===== src/rtl/sequenciador_acoes_pkg.sv =====
// Shared definitions for the action sequencer: action and motor encodings,
// duration constants, the HOLD select code and small decode helpers.
package sequenciador_acoes_pkg;

  typedef enum logic [2:0] {
    PARADO   = 3'd0,
    FRENTE   = 3'd1,
    ESQUERDA = 3'd2,
    DIREITA  = 3'd3,
    RE       = 3'd4,
    DESVIO   = 3'd5
  } acao_t;

  typedef enum logic [1:0] {
    MOTOR_PARADO = 2'b00,
    MOTOR_FRENTE = 2'b01,
    MOTOR_RE     = 2'b10
  } motor_t;

  localparam logic [3:0] DUR_CURTA  = 4'd2;
  localparam logic [3:0] DUR_MEDIA  = 4'd4;
  localparam logic [3:0] DUR_LONGA  = 4'd8;
  localparam logic [3:0] DESVIO_LEN = 4'd2;
  localparam logic [1:0] SEL_HOLD   = 2'b11;

  // Duration for a switch setting. HOLD has no duration of its own; an action
  // entered under HOLD latches the shortest one so the latch is always valid
  // once the switches are released.
  function automatic logic [3:0] duracao(input logic [1:0] sel);
    case (sel)
      2'b00:   duracao = DUR_CURTA;
      2'b01:   duracao = DUR_MEDIA;
      2'b10:   duracao = DUR_LONGA;
      default: duracao = DUR_CURTA;
    endcase
  endfunction

  // Cyclic action list, RE wraps back to FRENTE.
  function automatic acao_t proxima(input acao_t a);
    case (a)
      FRENTE:   proxima = ESQUERDA;
      ESQUERDA: proxima = DIREITA;
      DIREITA:  proxima = RE;
      default:  proxima = FRENTE;
    endcase
  endfunction

  function automatic motor_t motor_esq_de(input acao_t a);
    case (a)
      FRENTE, DIREITA: motor_esq_de = MOTOR_FRENTE;
      RE, DESVIO:      motor_esq_de = MOTOR_RE;
      default:         motor_esq_de = MOTOR_PARADO;
    endcase
  endfunction

  function automatic motor_t motor_dir_de(input acao_t a);
    case (a)
      FRENTE, ESQUERDA: motor_dir_de = MOTOR_FRENTE;
      RE, DESVIO:       motor_dir_de = MOTOR_RE;
      default:          motor_dir_de = MOTOR_PARADO;
    endcase
  endfunction

endpackage


===== src/rtl/sequenciador_acoes_if.sv =====
// Control/status bundle of the action sequencer.
//   tick, habilita, chave_0, chave_1, obstaculo : towards the sequencer
//   acao, motor_esq, motor_dir, contagem, fim_acao : from the sequencer
// slave  : used by the sequencer itself
// master : used by whoever drives the inputs and observes the outputs
interface sequenciador_acoes_if;
  import sequenciador_acoes_pkg::*;

  logic       tick;
  logic       habilita;
  logic       chave_0;
  logic       chave_1;
  logic       obstaculo;
  acao_t      acao;
  motor_t     motor_esq;
  motor_t     motor_dir;
  logic [2:0] contagem;
  logic       fim_acao;

  modport slave (
    input  tick, habilita, chave_0, chave_1, obstaculo,
    output acao, motor_esq, motor_dir, contagem, fim_acao
  );

  modport master (
    output tick, habilita, chave_0, chave_1, obstaculo,
    input  acao, motor_esq, motor_dir, contagem, fim_acao
  );
endinterface


===== src/rtl/contador_acao.sv =====
// Tick counter for the current action with its duration latch.
//   clk, reset : clock and synchronous active-high reset
//   limpar     : clear the count, keep the latched duration
//   carregar   : clear the count and latch a new duration n (wins over limpar)
//   tick       : advance the count (wraps to 0 on the last tick)
//   n          : duration to latch, in ticks (2, 4 or 8)
//   contagem   : ticks elapsed in the current action
//   expirou    : count sits on the last tick of the latched duration
module contador_acao
  import sequenciador_acoes_pkg::*;
(
  input  logic       clk,
  input  logic       reset,
  input  logic       limpar,
  input  logic       carregar,
  input  logic       tick,
  input  logic [3:0] n,
  output logic [2:0] contagem,
  output logic       expirou
);

  logic [3:0] n_lat;

  // Terminal-count compare; the owner qualifies it with tick to get expiry.
  assign expirou = ({1'b0, contagem} == (n_lat - 4'd1));

  // NOTE: sequential state uses non-blocking assignments so every register
  // samples pre-edge values regardless of block evaluation order.
  always_ff @(posedge clk) begin
    if (reset) begin
      contagem <= 3'd0;
      // NOTE: the duration latch is real state read right after reset, so it
      // gets a defined reset value like the counter.
      n_lat    <= DUR_CURTA;
    end else if (carregar) begin
      contagem <= 3'd0;
      n_lat    <= n;
    end else if (limpar) begin
      contagem <= 3'd0;
    end else if (tick) begin
      contagem <= expirou ? 3'd0 : contagem + 3'd1;
    end
  end

endmodule


===== src/rtl/sequenciador_acoes.sv =====
// Action sequencer for the autonomous toy. Steps through FRENTE, ESQUERDA,
// DIREITA, RE with switch-selected durations, preempted by an evasive DESVIO
// manoeuvre on obstacles and forced to PARADO when not enabled.
//   clk, reset : clock and synchronous active-high reset
//   bus        : sequenciador_acoes_if.slave (inputs tick, habilita, chave_0,
//                chave_1, obstaculo; registered outputs acao, motor_esq,
//                motor_dir, contagem, fim_acao)
module sequenciador_acoes
  import sequenciador_acoes_pkg::*;
(
  input  logic                  clk,
  input  logic                  reset,
  sequenciador_acoes_if.slave   bus
);

  logic [1:0] sel;
  logic       hold;
  logic       em_lista;
  logic       expirou;
  logic       expira;
  acao_t      nxt;
  logic       fim_nxt;
  logic       limpar;
  logic       carregar;
  logic       tick_cnt;
  logic [3:0] n_carga;

  assign sel      = {bus.chave_1, bus.chave_0};
  assign hold     = (sel == SEL_HOLD);
  assign em_lista = bus.acao inside {FRENTE, ESQUERDA, DIREITA, RE};
  assign expira   = bus.tick & expirou;

  contador_acao u_contador (
    .clk      (clk),
    .reset    (reset),
    .limpar   (limpar),
    .carregar (carregar),
    .tick     (tick_cnt),
    .n        (n_carga),
    .contagem (bus.contagem),
    .expirou  (expirou)
  );

  // Transition decision in priority order: habilita low, obstacle, HOLD,
  // then tick expiry / tick count. Any action entry reloads the counter.
  always_comb begin
    // NOTE: every output of this block gets a default first, so no path can
    // leave one unassigned and infer a latch.
    nxt      = bus.acao;
    fim_nxt  = 1'b0;
    limpar   = 1'b0;
    carregar = 1'b0;
    tick_cnt = 1'b0;
    n_carga  = duracao(sel);

    if (!bus.habilita) begin
      nxt    = PARADO;
      limpar = 1'b1;
    end else if (bus.acao == PARADO) begin
      if (!hold) begin
        nxt      = FRENTE;
        carregar = 1'b1;
      end
    end else if (em_lista && bus.obstaculo) begin
      nxt      = DESVIO;
      carregar = 1'b1;
      n_carga  = DESVIO_LEN;
    end else if (bus.acao == DESVIO) begin
      // The manoeuvre ignores HOLD and the obstacle sensor.
      tick_cnt = bus.tick;
      if (expira) begin
        nxt      = DIREITA;
        carregar = 1'b1;
        fim_nxt  = 1'b1;
      end
    end else if (!hold) begin
      tick_cnt = bus.tick;
      if (expira) begin
        nxt      = proxima(bus.acao);
        carregar = 1'b1;
        fim_nxt  = 1'b1;
      end
    end
  end

  // State register with the motor decode registered alongside, so all
  // outputs change on the same edge.
  always_ff @(posedge clk) begin
    if (reset) begin
      bus.acao      <= PARADO;
      bus.motor_esq <= MOTOR_PARADO;
      bus.motor_dir <= MOTOR_PARADO;
      bus.fim_acao  <= 1'b0;
    end else begin
      bus.acao      <= nxt;
      bus.motor_esq <= motor_esq_de(nxt);
      bus.motor_dir <= motor_dir_de(nxt);
      bus.fim_acao  <= fim_nxt;
    end
  end

endmodule


===== src/flat_wrapper.sv =====
// flat-port wrapper written by rule: the top's interface ports become plain ports
module sequenciador_acoes_flat import sequenciador_acoes_pkg::*;
  (clk, reset, bus_tick, bus_habilita, bus_chave_0, bus_chave_1, bus_obstaculo, bus_acao, bus_motor_esq, bus_motor_dir, bus_contagem, bus_fim_acao);
  sequenciador_acoes_if bus_i ();
  input  logic clk;
  input  logic reset;
  input wire logic [$bits(bus_i.tick)-1:0] bus_tick;
  input wire logic [$bits(bus_i.habilita)-1:0] bus_habilita;
  input wire logic [$bits(bus_i.chave_0)-1:0] bus_chave_0;
  input wire logic [$bits(bus_i.chave_1)-1:0] bus_chave_1;
  input wire logic [$bits(bus_i.obstaculo)-1:0] bus_obstaculo;
  output wire logic [$bits(bus_i.acao)-1:0] bus_acao;
  output wire logic [$bits(bus_i.motor_esq)-1:0] bus_motor_esq;
  output wire logic [$bits(bus_i.motor_dir)-1:0] bus_motor_dir;
  output wire logic [$bits(bus_i.contagem)-1:0] bus_contagem;
  output wire logic [$bits(bus_i.fim_acao)-1:0] bus_fim_acao;
  assign bus_i.tick = bus_tick;
  assign bus_i.habilita = bus_habilita;
  assign bus_i.chave_0 = bus_chave_0;
  assign bus_i.chave_1 = bus_chave_1;
  assign bus_i.obstaculo = bus_obstaculo;
  assign bus_acao = bus_i.acao;
  assign bus_motor_esq = bus_i.motor_esq;
  assign bus_motor_dir = bus_i.motor_dir;
  assign bus_contagem = bus_i.contagem;
  assign bus_fim_acao = bus_i.fim_acao;
  sequenciador_acoes u_core (.clk(clk), .reset(reset), .bus(bus_i));
endmodule

===== config.mk =====
export PLATFORM = ihp-sg13g2
export DESIGN_NAME = sequenciador_acoes_flat
export DESIGN_NICKNAME = d
export VERILOG_FILES = /design/src/rtl/sequenciador_acoes_pkg.sv /design/src/rtl/sequenciador_acoes_if.sv /design/src/rtl/contador_acao.sv /design/src/rtl/sequenciador_acoes.sv /design/src/flat_wrapper.sv
export SDC_FILE = /design/constraint.sdc
export NUM_CORES = 1
export LEC_CHECK = 0
export CAP_MARGIN = 20
export CORE_AREA = 17 17 80 83
export CTS_CLUSTER_SIZE = 8
export DETAILED_ROUTE_END_ITERATION = 6
export DIE_AREA = 0 0 97 100
export DONT_BUFFER_PORTS = 1
export HOLD_SLACK_MARGIN = 0.05
export PLACE_DENSITY = 0.58
export SLEW_MARGIN = 15
export SYNTH_ARGS = -nofsm -noshare
export SYNTH_HDL_FRONTEND = slang
export SYNTH_SLANG_ARGS = --single-unit
export TNS_END_PERCENT = 100

===== constraint.sdc =====
create_clock -name clk -period 1.8 [get_ports clk]
set_clock_uncertainty 0.2 [all_clocks]
set_input_delay 0.27 -clock clk [delete_from_list [all_inputs] [get_ports clk]]
set_output_delay 0.27 -clock clk [all_outputs]
set_load 0.005 [all_outputs]

==> impl_metrics.env <==
export IMPL_netlist_instances=115
export IMPL_critPathSlowestCell="dfrbpq_1"
export IMPL_worst_path_buf_inv=1
export IMPL_cp_num_cells=8
export IMPL_cts_tree="built"
export IMPL_layout_min_cycle_time_ns=1.61
export IMPL_slew_violations=0
export IMPL_start_util_pct=44.0
export IMPL_synth_area_um2=1660
export IMPL_die_area_um2=9700
export IMPL_numClockSinks=14
export IMPL_routed_wl_um=3000
export IMPL_synth_xor_area_share_pct=2.62
export IMPL_syn_to_final_growth_pct=9.84
export IMPL_crit_chain="nor2b_2, a22oi_1, nor3_2, o21ai_1, a221oi_1, buf_2, o21ai_1, a21oi_2"
export IMPL_setup_viol=0
export IMPL_cp_top_family="compound AO/OA/AOI/OAI gates"
export IMPL_worst_slew_pin_slew_ns=0.205
export IMPL_startpoint="u_core.u_contador.contagem[1]"
export IMPL_grt_util_all_layers_pct=4.70
export IMPL_power_total_uw=575
export IMPL_diodes=0
export IMPL_firstDrtPassIters=4
export IMPL_syn_avg_cell_area_um2=14.4
export IMPL_ys_seq_elements=14
export IMPL_final_core_util_pct=48.3
export IMPL_required_ns=1.65
export IMPL_gp_congestion=0.443
export IMPL_drt_iter0_drc=146
export IMPL_hpwl_um=2360
export IMPL_cpMostUsedCell="o21ai_1"
export IMPL_fin_tns_setup_ns=0
export IMPL_cts_inserted_buffers=3
export IMPL_final_hold_violation_count=0
export IMPL_tap_cell_count=0
export IMPL_cp_end_kind="flip-flop"
export IMPL_rows=16
export IMPL_timing_final_crit_share_pct=89.6
export IMPL_r2r_cells=8
export IMPL_crit_path_start_kind="flip-flop"
export IMPL_routedWlPerCell_um=22.1
export IMPL_yosysSeqAreaShare_pct=41.3
export IMPL_grt_max_degree=9
export IMPL_drive_above_1_share_pct=7.35
export IMPL_wl_metal4_um=91
export IMPL_htreeDepth=1
export IMPL_rsz0062_at_grt="no"
export IMPL_regToRegSetupSlack_ns=0.19
export IMPL_multiInputGateArea_um2=896
export IMPL_fp_coreArea_um2=3770
export IMPL_relSlewSlack_pct=91.8
export IMPL_drv_fanout=0
export IMPL_cp_arrival_ns=1.46
export IMPL_io_pins=18
export IMPL_synth_cell_types=27
export IMPL_final_cell_mix="nor2_1 (16), dfrbpq_1 (14), tiehi (14)"
export IMPL_antenna_found_initial=0
export IMPL_crit_fanout=8
export IMPL_total_leakage_power_nw=125
export IMPL_root_buffer="buf_2"
export IMPL_synth_compound_area_share_pct=15.4
export IMPL_synthSimpleGateAreaFrac_pct=32.7
export IMPL_die_w_um=97
export IMPL_worstHoldPathType="input port to flip-flop"
export IMPL_nFillCells=239
export IMPL_r2r_start="u_core.u_contador.contagem[1]"
export IMPL_grt_pass1_wl_um=4860
export IMPL_metal2_length_um=1870
export IMPL_grt_pass1_vias=773
export IMPL_path_clk_slew_ns=0.08
export IMPL_hold_start="bus_tick"
export IMPL_slowest_delay_ns=0.29
export IMPL_final_common_cell="nor2_1"
export IMPL_criticalPathCategory="flip-flop to flip-flop"
export IMPL_whs_ns=0.0677
export IMPL_via_per_inst=5.93
export IMPL_clockBufferDepth=2
export IMPL_fmax_mhz=620
export IMPL_synth_mux_area_share_pct=3.28
export IMPL_reg2reg_to="u_core.bus.motor_dir[0]"
export IMPL_ys_warnings_count=1
export IMPL_route_metal3_wl_um=1040
export IMPL_antenna_left=0
export IMPL_critPathCapture="u_core.bus.motor_dir[0]"
export IMPL_die_y_um=100
export IMPL_clock_latency_ns=0.18
export IMPL_power_density_nw_per_um2=315
export IMPL_gr_total_overflow=0
export IMPL_ff_latch_area_um2=686
export IMPL_status="completed"
export IMPL_nets=145
export IMPL_maxCapViolCount=0
export IMPL_synth_comb_area_leader="simple AND/OR/NAND/NOR gates"
export IMPL_drc=0
export IMPL_via_count=807
export IMPL_ir_worst_vdd_mv=2.29
export IMPL_place_port_buffers=0
## how the worst min path moves through the flow
stage | slack, ns | endpoint | cells after the start
after floorplan | 0.11 | u_core.u_contador.contagem[2] | 2
after global placement | 0.17 | u_core.u_contador.contagem[2] | 2
after detailed placement | 0.17 | u_core.u_contador.contagem[2] | 2
after CTS | 0.06 | u_core.u_contador.contagem[0] | 3
after global routing | 0.06 | u_core.u_contador.contagem[0] | 3
final | 0.07 | u_core.u_contador.contagem[0] | 3
## synth_stat cells
cell type / count / area share (%)
a21o_1: 1 / 0.77
a21oi_1: 6 / 3.3
a21oi_2: 1 / 0.87
a221oi_1: 3 / 2.6
a22oi_1: 2 / 1.3
and2_1: 4 / 2.2
buf_4: 1 / 0.87
buf_8: 1 / 1.4
dfrbpq_1: 14 / 41
inv_1: 6 / 2.0
mux2_1: 3 / 3.3
nand2_1: 5 / 2.2
nand2b_1: 6 / 3.3
nand3_1: 3 / 1.6
nand4_1: 1 / 0.66
nor2_1: 16 / 7.0
nor2b_1: 8 / 4.4
nor2b_2: 2 / 1.5
nor3_1: 7 / 3.8
nor3_2: 2 / 2.0
nor4_1: 1 / 0.66
o21ai_1: 12 / 6.6
or2_1: 5 / 2.7
or2_2: 1 / 0.66
tiehi: 1 / 0.44
xnor2_1: 1 / 0.87
xor2_1: 2 / 1.7
## cells by family (layout without fill, tap and decap cells)
| family | Yosys count | after routing |
|---|---|---|
| AND/OR/NAND/NOR | 61 | 61 |
| AO/OA/AOI/OAI | 25 | 25 |
| flip-flops | 14 | 14 |
| buffers and inverters | 8 | 16 |
| XOR/XNOR | 3 | 3 |
| multiplexers | 3 | 3 |
| other | 1 | 14 |
## metrics by stage
stage          setup WS (ns)  instance area, µm²  instances
2_1_floorplan          0.377                1750        128
3_3_place_gp           0.202                1730        128
3_5_place_dp           0.203                1730        128
4_1_cts                0.162                1810        134
5_1_grt               0.0721                1820        136
6_report               0.188                1820        136
## timing repair
action                     CTS  global route
hold endpoints to repair     2             0
gates resized for setup      0             0
setup endpoints to repair    0             2
setup buffers                0             2
hold buffers                 3             0
## where the power goes
group | total (mW) | internal [mW] | switching [mW]
Clock | 0.0929 | 0.0336 | 0.0592
Combinational | 0.0519 | 0.0244 | 0.0275
Sequential | 0.430 | 0.424 | 0.00562
Total | 0.575 | 0.482 | 0.0924
## state kept, by name, summed over array words and instances (netlist names)
register,flops
u_core.bus.acao,3
u_core.u_contador.contagem,3
u_core.u_contador.n_lat,3
u_core.bus.motor_dir,2
u_core.bus.motor_esq,2
u_core.bus.fim_acao,1
## final cells by class
cell class | count | share of cell area [%]
Multi-Input combinational cell | 92 | 49.2
Tie cell | 14 | 5.57
Clock buffer | 3 | 1.49
Inverter | 6 | 1.79
Timing Repair Buffer | 7 | 4.38
Sequential cell | 14 | 37.6
## per-layer routing
layer / GRT usage, % / share of wire [%]
Metal2: 14.1 / 62
Metal3: 5.96 / 35
Metal4: 0 / 3.0
Metal5: 0 / 0
## worst register-to-register path: stages (launching register included)
cell      delay [ns]
dfrbpq_1        0.29
nor2b_2         0.16
a22oi_1         0.10
nor3_2          0.16
o21ai_1         0.14
a221oi_1        0.16
buf_2           0.13
o21ai_1         0.08
a21oi_2         0.07
Note: power is estimated with default switching activity, not from simulation.
